### src/rtl/iir_pkg.sv
// Shared constants and helpers for the first-order IIR filter and its downstream stages.
package iir_pkg;

  localparam int unsigned Y_W       = 13;
  localparam int unsigned DECIM_DEF = 4;
  localparam int unsigned OUT_W_DEF = 8;

  // Clamp a signed value into the signed range of 'width' bits (width <= 31).
  function automatic logic signed [31:0] sat_signed(input logic signed [31:0] value,
                                                    input int unsigned      width);
    logic signed [31:0] max_v;
    logic signed [31:0] min_v;
    max_v = (32'sd1 <<< (width - 1)) - 32'sd1;
    min_v = -(32'sd1 <<< (width - 1));
    if (value > max_v) begin
      sat_signed = max_v;
    end else if (value < min_v) begin
      sat_signed = min_v;
    end else begin
      sat_signed = value;
    end
  endfunction

endpackage

### src/rtl/sync_fifo.sv
// Synchronous first-word-fall-through FIFO; head is visible on out_data while out_valid is high.
module sync_fifo #(
  parameter int unsigned Width = 8,
  parameter int unsigned Depth = 4
) (
  input  logic                     clk,
  input  logic                     reset_n,
  input  logic                     push,
  input  logic [Width-1:0]         push_data,
  input  logic                     pop_ready,
  output logic                     out_valid,
  output logic [Width-1:0]         out_data,
  output logic                     full,
  output logic [$clog2(Depth):0]   level
);

  localparam int unsigned PtrW = $clog2(Depth);

  logic [Width-1:0] mem_q [Depth];
  logic [PtrW-1:0]  wr_ptr_q, rd_ptr_q;
  logic [PtrW:0]    count_q;
  logic             pop, push_ok;

  assign out_valid = (count_q != '0);
  assign full      = (count_q == (PtrW + 1)'(Depth));
  assign pop       = out_valid && pop_ready;
  // A simultaneous pop frees a slot, so a push into a full FIFO still lands.
  assign push_ok   = push && (!full || pop);
  assign out_data  = mem_q[rd_ptr_q];
  assign level     = count_q;

  always_ff @(posedge clk or negedge reset_n) begin
    if (!reset_n) begin
      for (int i = 0; i < int'(Depth); i++) begin
        mem_q[i] <= '0;
      end
      wr_ptr_q <= '0;
      rd_ptr_q <= '0;
      count_q  <= '0;
    end else begin
      if (push_ok) begin
        mem_q[wr_ptr_q] <= push_data;
        wr_ptr_q        <= wr_ptr_q + PtrW'(1);
      end
      if (pop) begin
        rd_ptr_q <= rd_ptr_q + PtrW'(1);
      end
      case ({push_ok, pop})
        2'b10:   count_q <= count_q + (PtrW + 1)'(1);
        2'b01:   count_q <= count_q - (PtrW + 1)'(1);
        default: count_q <= count_q;
      endcase
    end
  end

endmodule

### src/rtl/iir_out_decimator.sv
// Boxcar accumulate-and-dump decimator for the IIR filter output, with saturation and an
// output FIFO drained over valid/ready.
module iir_out_decimator
  import iir_pkg::*;
#(
  parameter int unsigned DECIM      = DECIM_DEF,
  parameter int unsigned OUT_W      = OUT_W_DEF,
  parameter int unsigned FIFO_DEPTH = 4
) (
  input  logic                            clk,
  input  logic                            reset_n,
  input  logic                            in_valid,
  input  logic signed [Y_W-1:0]           data_in,
  output logic                            out_valid,
  input  logic                            out_ready,
  output logic signed [OUT_W-1:0]         out_data,
  output logic                            sat,
  output logic                            ovf,
  input  logic                            clr_ovf,
  output logic [$clog2(FIFO_DEPTH):0]     level
);

  localparam int unsigned DecimLog = $clog2(DECIM);
  localparam int unsigned AccW     = Y_W + DecimLog;

  logic signed [AccW-1:0]  acc_q, acc_d;
  logic [DecimLog-1:0]     cnt_q, cnt_d;
  logic                    sat_q, sat_d;
  logic                    ovf_q, ovf_d;

  logic signed [AccW-1:0]  data_ext, total, avg;
  logic signed [31:0]      avg_ext, sat_val;
  logic                    last, push, clamped, full, pop, drop;
  logic [OUT_W-1:0]        fifo_out;

  assign data_ext = {{DecimLog{data_in[Y_W-1]}}, data_in};
  assign total    = acc_q + data_ext;
  // Arithmetic shift floors the average toward minus infinity.
  assign avg      = total >>> DecimLog;
  assign avg_ext  = {{(32 - AccW){avg[AccW-1]}}, avg};
  assign sat_val  = sat_signed(avg_ext, OUT_W);
  assign clamped  = (sat_val != avg_ext);

  assign last = (cnt_q == DecimLog'(DECIM - 1));
  assign push = in_valid && last;
  assign pop  = out_valid && out_ready;
  assign drop = push && full && !pop;

  always_comb begin
    acc_d = acc_q;
    cnt_d = cnt_q;
    sat_d = 1'b0;
    ovf_d = ovf_q;
    if (in_valid) begin
      if (last) begin
        acc_d = '0;
        cnt_d = '0;
        sat_d = clamped && !drop;
      end else begin
        acc_d = total;
        cnt_d = cnt_q + DecimLog'(1);
      end
    end
    if (clr_ovf) ovf_d = 1'b0;
    if (drop)    ovf_d = 1'b1;
  end

  always_ff @(posedge clk or negedge reset_n) begin
    if (!reset_n) begin
      acc_q <= '0;
      cnt_q <= '0;
      sat_q <= 1'b0;
      ovf_q <= 1'b0;
    end else begin
      acc_q <= acc_d;
      cnt_q <= cnt_d;
      sat_q <= sat_d;
      ovf_q <= ovf_d;
    end
  end

  sync_fifo #(
    .Width (OUT_W),
    .Depth (FIFO_DEPTH)
  ) u_fifo (
    .clk       (clk),
    .reset_n   (reset_n),
    .push      (push),
    .push_data (sat_val[OUT_W-1:0]),
    .pop_ready (out_ready),
    .out_valid (out_valid),
    .out_data  (fifo_out),
    .full      (full),
    .level     (level)
  );

  assign out_data = fifo_out;
  assign sat      = sat_q;
  assign ovf      = ovf_q;

endmodule

### config.mk
export PLATFORM = ihp-sg13g2
export DESIGN_NAME = iir_out_decimator
export DESIGN_NICKNAME = d
export VERILOG_FILES = /design/src/rtl/iir_pkg.sv /design/src/rtl/sync_fifo.sv /design/src/rtl/iir_out_decimator.sv
export SDC_FILE = /design/constraint.sdc
export NUM_CORES = 1
export LEC_CHECK = 0
export CAP_MARGIN = 20
export CORE_UTILIZATION = 55
export CTS_CLUSTER_SIZE = 6
export DETAILED_ROUTE_END_ITERATION = 12
export DONT_BUFFER_PORTS = 1
export PLACE_DENSITY = 0.72
export SYNTH_ARGS = -nofsm -noshare
export SYNTH_HDL_FRONTEND = slang
export SYNTH_SLANG_ARGS = --single-unit
### constraint.sdc
create_clock -name clk -period 2.5 [get_ports clk]
set_input_delay 0.5 -clock clk [delete_from_list [all_inputs] [get_ports clk]]
set_output_delay 0.5 -clock clk [all_outputs]
set_load 0.01 [all_outputs]
==> results of run 1 <==
## power by group through the flow
| stage | registers (mW) | clock network [mW] | logic (mW) |
|---|---|---|---|
| floorplan | 1.94 | 0 | 1.48 |
| global placement | 2.06 | 0 | 1.49 |
| detailed placement | 2.07 | 0 | 1.53 |
| CTS | 2.06 | 0.786 | 1.54 |
| global route | 2.10 | 0.827 | 1.69 |
| finish | 2.06 | 0.771 | 1.53 |
## cell usage after synthesis (10+ instances only)
cell      instances  area [um^2]
nand2_1          46          334
dfrbpq_1         58         2840
mux2_1           17          308
o21ai_1          66          599
xor2_1           11          160
nor3_1           16          145
inv_1            19          103
nand3_1          12          109
buf_1            20          145
a21o_1           12          152
xnor2_1          22          319
nor2_1           32          232
nand2b_1         13          118
a22oi_1          10          108
## cells by family after synthesis
family,Yosys count
AO/OA/AOI/OAI,111
XOR/XNOR,33
buffers and inverters,59
flip-flops,58
multiplexers,28
AND/OR/NAND/NOR,158
## final cells by class
cell class                 count  share of cell area [%]
multi-input combinational    330                    51.3
sequential                    58                    39.4
clock buffer                  17                    5.43
timing repair buffer          19                    1.91
inverter                      20                    1.53
clock inverter                 6                   0.453
## worst paths after layout
| check | start | end | slack [ps] | cells past startpoint |
|---|---|---|---|---|
| setup / recovery | acc_q[7] | u_fifo.mem_q[2] | 250 | 11 |
| hold / removal | in_valid | cnt_q[0] | 250 | 1 |
| setup reg to reg | acc_q[7] | u_fifo.mem_q[2] | 250 | 11 |
| hold reg to reg | u_fifo.mem_q[16] | u_fifo.mem_q[16] | 280 | 2 |
| max in group asynchronous | reset_n | acc_q[0] | 2180 | 0 |
| min in group asynchronous | reset_n | acc_q[9] | 270 | 0 |
## worst register-to-register path, stage by stage, from the launching register on
cell	delay (ps)
dfrbpq_1	210
buf_1	120
and3_1	110
o21ai_1	150
nand3b_1	120
a221oi_1	380
nor2_2	210
a221oi_1	180
a21oi_1	80
a21o_1	160
a221oi_1	260
mux2_1	160
## routing by layer
layer	part of all wire [%]	wire length, um	vias to the layer above
Metal1	-	-	1600
Metal3	43	4930	57
Metal4	3.5	395	0
Metal2	53	6020	1372
Metal5	0	0	-
## registers in the layout (all words and copies together), names as in the netlist
name             cells
ovf                  1
u_fifo.level         3
u_fifo.mem_q        32
acc_q               15
sat                  1
cnt_q                2
u_fifo.wr_ptr_q      2
u_fifo.rd_ptr_q      2
## metrics by stage
step | hold WS (ps) | cell area, um^2 | power (mW) | std cells
floorplan | 262 | 7170 | 3.42 | 447
global placement | 271 | 6790 | 3.55 | 427
detailed placement | 276 | 6790 | 3.60 | 427
CTS | 246 | 7210 | 4.38 | 450
global route | 250 | 7210 | 4.62 | 450
finish | 245 | 7210 | 4.35 | 450
==> run_results.csv, run 1 <==
group,metric,value,unit
run_status,outcome,"finished with violations",
run_status,violations,"max-fanout violations",
power,combPwrFrac,35.1,%
global_route,grt_pass1_wl,18500,um
synth,synth_compound_area_share,16.0,%
worst_setup_path,end_kind,"flop",
detailed_routing,vias,3029,
timing,hold_viol,0,
power,vdd_drop_max,8.12,mV
timing,min_period,2250,ps
clocking,clk_latency,330,ps
synth,synth_seq_cells,58,
placement,dpl.hpwl,8440,um
timing,tightest_slew,417,ps
detailed_routing,dr.first_iter.drc_count,185,
timing,setup-tns-final,0,ps
global_route,grt.overflow.total,0,
worst_hold_path,hp-class,"in -> reg",
placement,portBuffers,0,
synth,synth_comb_area_leader,"simple AND/OR/NAND/NOR gates",
worst_setup_path,required,2720,ps
power,clockPowerShare,17.7,%
global_route,track_usage,7.39,%
final_layout,n_antenna_cell,0,
timing,rsz0062_at_grt,"false",
global_route,use_metal2,18.8,%
synth,synth.mux.area_fraction,9.39,%
timing,setup_ws,254,ps
flow_run,maxCapViolCount,0,
timing,fmax,445,MHz
synth,yosysSeqAreaShare,39.6,%
final_layout,fin_util,57.8,%
global_route,busiest_layer,"Metal2",
final_layout,seqCellArea,2840,um^2
clocking,cts_buffers,17,
power,powerDensity,604,nW/um^2
final_layout,mostFrequentLayoutCell,"o21ai_1",
power,pwr-share-seq,47.2,%
synth,synth-simple-area-share,19.5,%
timing,slew_headroom,83.4,%
placement,post-place-ws,106,ps
power,swShare,31.0,%
global_route,grt_max_degree,59,
synth,syn_nets,465,
worst_setup_path,crit_top_cell,"a221oi_1",
synth,yosys.area_share.xor_xnor,6.68,%
worst_setup_path,crit_fanout,8,
clocking,ctsResizeCount,0,
synth,ys_types,39,
synth,syn_inst,447,
clocking,holdBufCountCts,0,
worst_setup_path,cp-start-kind,"flop",
worst_setup_path,slowest_delay,380,ps
clocking,cts_setup_buffers,0,
detailed_routing,routed_wl,11300,um
floorplanning,pin_count,32,
floorplanning,die-height,149,um
power,internal_power,3.00,mW
worst_setup_path,crit_type,"reg -> reg",
worst_setup_path,worstPathCellList,"buf_1 > and3_1 > o21ai_1 > nand3b_1 > a221oi_1 > nor2_2 > a221oi_1 > a21oi_1 > a21o_1 > a221oi_1 > mux2_1",
synth,yosysWarnings,1,
final_layout,final_cell_mix,"o21ai_1, dfrbpq_1, nand2_1, nor2_1, inv_1",
clocking,cts_tree,"built",
detailed_routing,ant_nets,0,
timing,fin_crit_sh,89.8,%
floorplanning,die_w,149,um
detailed_routing,drt-vias-per-instance,6.73,
global_route,antenna_found_initial,0,
clocking,htreeDepth,4,
final_layout,multiInputGateArea,3700,um^2
timing,slew_viol_final,0,
detailed_routing,post_drt_wl_per_cell,25.2,um
clocking,cts_sinks,58,
worst_setup_path,cp_num_buf_inv,1,
synth,ys.flop_type,"dfrbpq_1",
floorplanning,fp.dieArea,22300,um^2
detailed_routing,remaining_drc_errors,0,
floorplanning,start_util,57.5,%
clocking,clk_pin_slew_worst_paths,30,ps
global_route,metal4_usage,0,%
worst_setup_path,cp_top_family,"compound AO/OA/AOI/OAI gates",
timing,finClkSkew,4.89,ps
global_route,grt_pass1_vias,3018,
placement,place_congestion,0.495,
floorplanning,taps,0,
floorplanning,core-area,12500,um^2
synth,postSynthAreaPerCell,16.0,um^2
synth,syn_area,7170,um^2
worst_setup_path,cp.arrival,2460,ps
clocking,clk_root_buffer_cell,"buf_4",
power,power.leakage,367,nW
floorplanning,rows,29,
worst_setup_path,crit_slowest_cell,"a221oi_1",
final_layout,fin_nets,464,
timing,setup_viol,0,
final_layout,drive_gt1_share,8.89,%
detailed_routing,firstDrtPassIters,4,
timing,drv_fanout,1,
global_route,gr-usage-metal3,11.6,%
power,p_switching,1.35,mW
final_layout,area.growth.synth_to_final,0.582,%
final_layout,fill_cells,681,
clocking,clockBufferDepth,2,
No activity file was read; power rests on OpenSTA's default activity.
==> run 2: changes to the inputs <==
Settings changed: CORE_UTILIZATION 55 to 57, PLACE_DENSITY 0.72 to 0.75.
==> run 2 against run 1 <==
The flow still finishes with violations (max-fanout violations). Flip-flop and latch count is the same. Wire length decreased by 1.4%. First-iteration DRC count increased by 37%. Non-clock buffer count is the same. Combinational power hardly changed. Final area did not move. Highest routed layer is now Metal5. Die area fell by 2.7%. Clock skew is 5.4 ps higher. Sequential power barely moved.
==> run_results.csv, run 2 (synthesis results as in run 1) <==
group,metric,value,unit
run_status,outcome,"finished with violations",
run_status,violations,"max-fanout violations",
worst_setup_path,cp-start-kind,"flop",
clocking,cts_setup_buffers,0,
timing,min_period,2170,ps
worst_setup_path,required,2710,ps
worst_setup_path,end_kind,"flop",
global_route,grt_pass1_vias,3101,
final_layout,instances_no_fill,450,
global_route,antenna_found_initial,0,
timing,drv_fanout,1,
detailed_routing,drt-vias-per-instance,6.77,
timing,finClkSkew,10.2,ps
final_layout,largest_reg_flops,32,
detailed_routing,firstDrtPassIters,4,
floorplanning,core-area,12300,um^2
clocking,ctsResizeCount,0,
timing,setup_viol,0,
clocking,cts_buffers,17,
global_route,grt.overflow.total,0,
worst_setup_path,crit_slowest_cell,"a221oi_1",
final_layout,drive_gt1_share,8.89,%
clocking,cts_tree,"built",
final_layout,mostFrequentLayoutCell,"o21ai_1",
detailed_routing,route.metal4.wl,302,um
worst_setup_path,crit_type,"reg -> reg",
power,power.leakage,359,nW
detailed_routing,remaining_drc_errors,0,
timing,slew_viol_final,0,
global_route,track_usage,7.58,%
flow_run,maxCapViolCount,0,
placement,dp_cells,427,
clocking,clk_root_buffer_cell,"buf_4",
timing,rsz0062_at_grt,"false",
timing,setup-tns-final,0,ps
global_route,grt_pass1_wl,18800,um
placement,place_congestion,0.520,
worst_setup_path,slowest_delay,400,ps
floorplanning,fp.dieArea,21700,um^2
detailed_routing,wl_metal3,4880,um
final_layout,area.growth.synth_to_final,0.582,%
timing,slew_headroom,82.3,%
timing,fmax,460,MHz
floorplanning,die-height,147,um
detailed_routing,vias,3047,
final_layout,final_cell_mix,"o21ai_1, dfrbpq_1, nand2_1, nor2_1, inv_1",
timing,fin_crit_sh,86.9,%
worst_setup_path,crit_fanout,7,
worst_setup_path,cp.arrival,2380,ps
floorplanning,start_util,58.5,%
detailed_routing,dr.first_iter.drc_count,254,
floorplanning,taps,0,
clocking,htreeDepth,4,
placement,dpl.hpwl,8270,um
detailed_routing,post_drt_wl_per_cell,24.8,um
placement,portBuffers,0,
timing,hold_viol,0,
floorplanning,pin_count,32,
worst_setup_path,crit_top_cell,"a221oi_1",
floorplanning,die_w,147,um
final_layout,n_antenna_cell,0,
power,powerDensity,604,nW/um^2
final_layout,fin_nets,464,
power,design_power_total,4.35,mW
clocking,cts_sinks,58,
detailed_routing,routed_wl,11200,um
global_route,grt_max_degree,59,
detailed_routing,wl_metal2,5990,um
worst_setup_path,worstPathCellList,"buf_1 > nand2_1 > nand4_1 > nor2_2 > a221oi_1 > nor2_2 > a221oi_1 > a21oi_1 > a21o_1 > a221oi_1 > mux2_1",
detailed_routing,ant_nets,0,
final_layout,top_register,"u_fifo.mem_q",
clocking,clockBufferDepth,2,
clocking,clk_pin_slew_worst_paths,30,ps
clocking,clk_latency,340,ps
floorplanning,rows,29,
power,vdd_drop_max,6.88,mV
clocking,holdBufCountCts,0,
worst_hold_path,hp-class,"in -> reg",
timing,tightest_slew,444,ps
[run 2: cell counts in the layout (fill, tap and decap cells not counted)]
No cell type changed its count.
[run 2: layout make-up]
type	instances	area (um^2)
clock buffer	17	392
clock inverter	6	32.7
fill	634	5050
inverter	20	111
multi-input combinational	330	3700
sequential	58	2840
timing repair buffer	19	138
[run 2: worst paths after layout]
check,cells past startpoint,to,startpoint,slack [ps]
worst min-delay path,1,cnt_q[0],in_valid,240
worst min register to register,1,u_fifo.rd_ptr_q[1],u_fifo.rd_ptr_q[1],280
max in group asynchronous,0,u_fifo.rd_ptr_q[1],reset_n,2180
worst max-delay path,11,u_fifo.mem_q[10],acc_q[7],330
worst max register to register,11,u_fifo.mem_q[10],acc_q[7],330
min in group asynchronous,0,acc_q[8],reset_n,260
[run 2: routing by layer]
metal | track usage, % | share of wire [%]
Metal5 | 0 | 0.027
Metal2 | 19.5 | 54
Metal4 | 0 | 2.7
Metal3 | 11.7 | 44
[run 2: metrics by stage]
stage                     area [um^2]  setup slack [ps]  util [%]  hold slack [ps]
after floorplan                  7170               325         -              262
after global routing             7210              93.5      58.8              226
after global placement           6790               155      55.4              270
final                            7210               328      58.8              243
after detailed placement         6790              97.0      55.4              274
after CTS                        7210               356      58.8              242
[run 2: power by group]
group | total [mW] | internal [mW] | switching, mW
sequential | 2.04 | 1.83 | 0.212
combinational | 1.55 | 0.693 | 0.853
clock | 0.770 | 0.488 | 0.281
total | 4.35 | 3.01 | 1.35
[run 2: critical path, delay by kind of cell (launching register included)]
family / cells / cell delay [ps]
AO/OA/AOI/OAI: 5 / 1090
buffers and inverters: 1 / 140
flip-flops: 1 / 210
multiplexers: 1 / 160
AND/OR/NAND/NOR: 4 / 440
==> run 3: changes to the inputs <==
Settings changed: CELL_PAD_IN_SITES_DETAIL_PLACEMENT set to 0, CELL_PAD_IN_SITES_GLOBAL_PLACEMENT set to 1, CORE_UTILIZATION 57 to 51, PLACE_DENSITY 0.75 to 0.82.
Clock period 2.5 ns to 2.1 ns, I/O delays scaled along.
==> run 3 against run 2 <==
Critical endpoint is now u_fifo.mem_q[26]. Cell count up 6.9%. Power up 23%. Die area up 8.9%. The run still ends with max-fanout violations unresolved. Combinational power up 30%. Critical path depth up 1. Maximum frequency up 7.8%. Critical path type unchanged. Flip-flop and latch count unchanged. Wire length up 6.0%. Utilization down 3.1 points.
==> run_results.csv, run 3 (synthesis results as in run 1) <==
group,metric,value,unit
final_layout,seqCellArea,2840,um^2
worst_hold_path,hold_start,"in_valid",
detailed_routing,ant_nets,0,
placement,dpl_cell_area,6970,um^2
worst_setup_path,cp.arrival,2230,ps
timing,finClkSkew,11.9,ps
final_layout,area.growth.synth_to_final,4.10,%
floorplanning,core-area,13400,um^2
final_layout,fin_util,55.7,%
worst_hold_path,hold_path_end,"cnt_q[0]",
detailed_routing,remaining_drc_errors,0,
worst_setup_path,end_kind,"flop",
worst_hold_path,hp-class,"in -> reg",
timing,min_period,2010,ps
clocking,cts_buffers,17,
run_status,outcome,"finished with violations",
final_layout,top_register,"u_fifo.mem_q",
final_layout,fin_nets,495,
power,vdd_drop_max,10.3,mV
placement,place_congestion,0.480,
worst_setup_path,crit_type,"reg -> reg",
final_layout,largest_reg_flops,32,
detailed_routing,wl_metal2,6400,um
final_layout,n_antenna_cell,0,
power,power.leakage,412,nW
clocking,holdBufCountCts,0,
final_layout,final_cell_mix,"o21ai_1, dfrbpq_1, nand2_1, buf_1, nor2_1",
clocking,htreeDepth,4,
global_route,grt.overflow.total,0,
power,design_power_total,5.35,mW
clocking,clk_pin_slew_worst_paths,30,ps
timing,whs,167,ps
detailed_routing,route.metal4.wl,227,um
clocking,cts_tree,"built",
timing,slew_viol_final,0,
detailed_routing,post_drt_wl_per_cell,24.6,um
clocking,clk_latency,330,ps
floorplanning,rows,30,
floorplanning,die-height,154,um
floorplanning,taps,0,
global_route,antenna_found_initial,0,
detailed_routing,routed_wl,11800,um
worst_setup_path,cp-start-kind,"flop",
global_route,grt_max_degree,59,
flow_run,maxCapViolCount,0,
placement,dp_cells,451,
placement,portBuffers,0,
floorplanning,fp.dieArea,23600,um^2
detailed_routing,drt-vias-per-instance,6.53,
worst_setup_path,r2r-end,"u_fifo.mem_q[26]",
final_layout,instances_no_fill,481,
clocking,cts_sinks,58,
detailed_routing,firstDrtPassIters,4,
final_layout,drive_gt1_share,9.77,%
clocking,clk_root_buffer_cell,"buf_4",
worst_setup_path,r2r_cells,12,
worst_hold_path,hold_depth,1,
timing,fin_crit_sh,95.9,%
final_layout,mostFrequentLayoutCell,"o21ai_1",
detailed_routing,dr.first_iter.drc_count,204,
final_layout,multiInputGateArea,3720,um^2
floorplanning,start_util,53.6,%
power,powerDensity,716,nW/um^2
timing,fmax,496,MHz
final_layout,fill_cells,729,
timing,tightest_slew,419,ps
worst_setup_path,reg2reg_from,"acc_q[8]",
global_route,grt_pass1_vias,3105,
worst_setup_path,required,2310,ps
worst_setup_path,crit_fanout,5,
placement,dpl.hpwl,8750,um
timing,setup_viol,0,
floorplanning,die_w,154,um
timing,drv_fanout,1,
detailed_routing,wl_metal3,5220,um
clocking,clockBufferDepth,2,
global_route,track_usage,7.05,%
worst_setup_path,r2r_setup_slack,90,ps
run_status,violations,"max-fanout violations",
global_route,grt_pass1_wl,19300,um
timing,hold_viol,0,
floorplanning,pin_count,32,
detailed_routing,vias,3140,
timing,slew_headroom,83.3,%
final_layout,fin_area,7460,um^2
## run 3: cell count changes in the layout (fill, tap and decap cells not counted)
cell / previous run / this run
buf_1: 19 / 46
buf_2: 0 / 4
nor3_2: 1 / 2
nor4_2: 0 / 1
dfrbpq_1: 58 / 57
nor3_1: 16 / 15
nor4_1: 1 / 0
dfrbpq_2: 0 / 1
## run 3: worst max-delay path, cell delays in order (launching register included)
cell      delay (ps)
dfrbpq_2         200
xor2_1           130
nand4_1          210
o21ai_1          140
a21o_2           110
mux2_2           200
xnor2_1          170
buf_1            100
a21o_1           120
a21o_1           130
a221oi_1         150
buf_2            130
mux2_1            90
## run 3: how the worst max path moves through the flow
stage	depth (start not counted)	slack, ps	startpoint	end
floorplan	11	5	data_in[8]	u_fifo.mem_q[10]
finish	12	90	acc_q[8]	u_fifo.mem_q[26]
detailed placement	11	-90	data_in[8]	u_fifo.mem_q[13]
global route	11	-30	acc_q[8]	u_fifo.mem_q[5]
global placement	12	-30	data_in[8]	u_fifo.mem_q[22]
CTS	11	90	acc_q[8]	u_fifo.mem_q[13]
## run 3: per-stage QoR
stage	setup slack [ps]	TNS [ps]
2_1_floorplan	5.30	0
6_report	85.3	0
4_1_cts	85.9	0
3_5_place_dp	-89.3	-885
5_1_grt	-34.6	-158
3_3_place_gp	-27.0	-131
## run 3: area by class of cell
type / count / area share [%]
multi-input cells: 330 / 49.8
clock inverters: 6 / 0.438
flip-flops and latches: 58 / 38.1
repair buffers: 50 / 4.96
inverters: 20 / 1.48
clock buffers: 17 / 5.25
## run 3: repair_timing
item / in CTS / in global routing
resized for setup: 0 / 3
setup endpoints to repair: 0 / 20
setup buffers: 0 / 7
## run 3: power breakdown
group	switching (mW)	internal [mW]	total [mW]
combinational	1.09	0.929	2.02
clock	0.334	0.581	0.915
sequential	0.238	2.17	2.41
## run 3: per-layer routing
| layer | share of wire [%] | track usage, % | vias up |
|---|---|---|---|
| Metal1 | - | - | 1665 |
| Metal2 | 54 | 18.1 | 1418 |
| Metal3 | 44 | 10.9 | 57 |
| Metal4 | 1.9 | 0 | 0 |
| Metal5 | 0 | 0 | - |
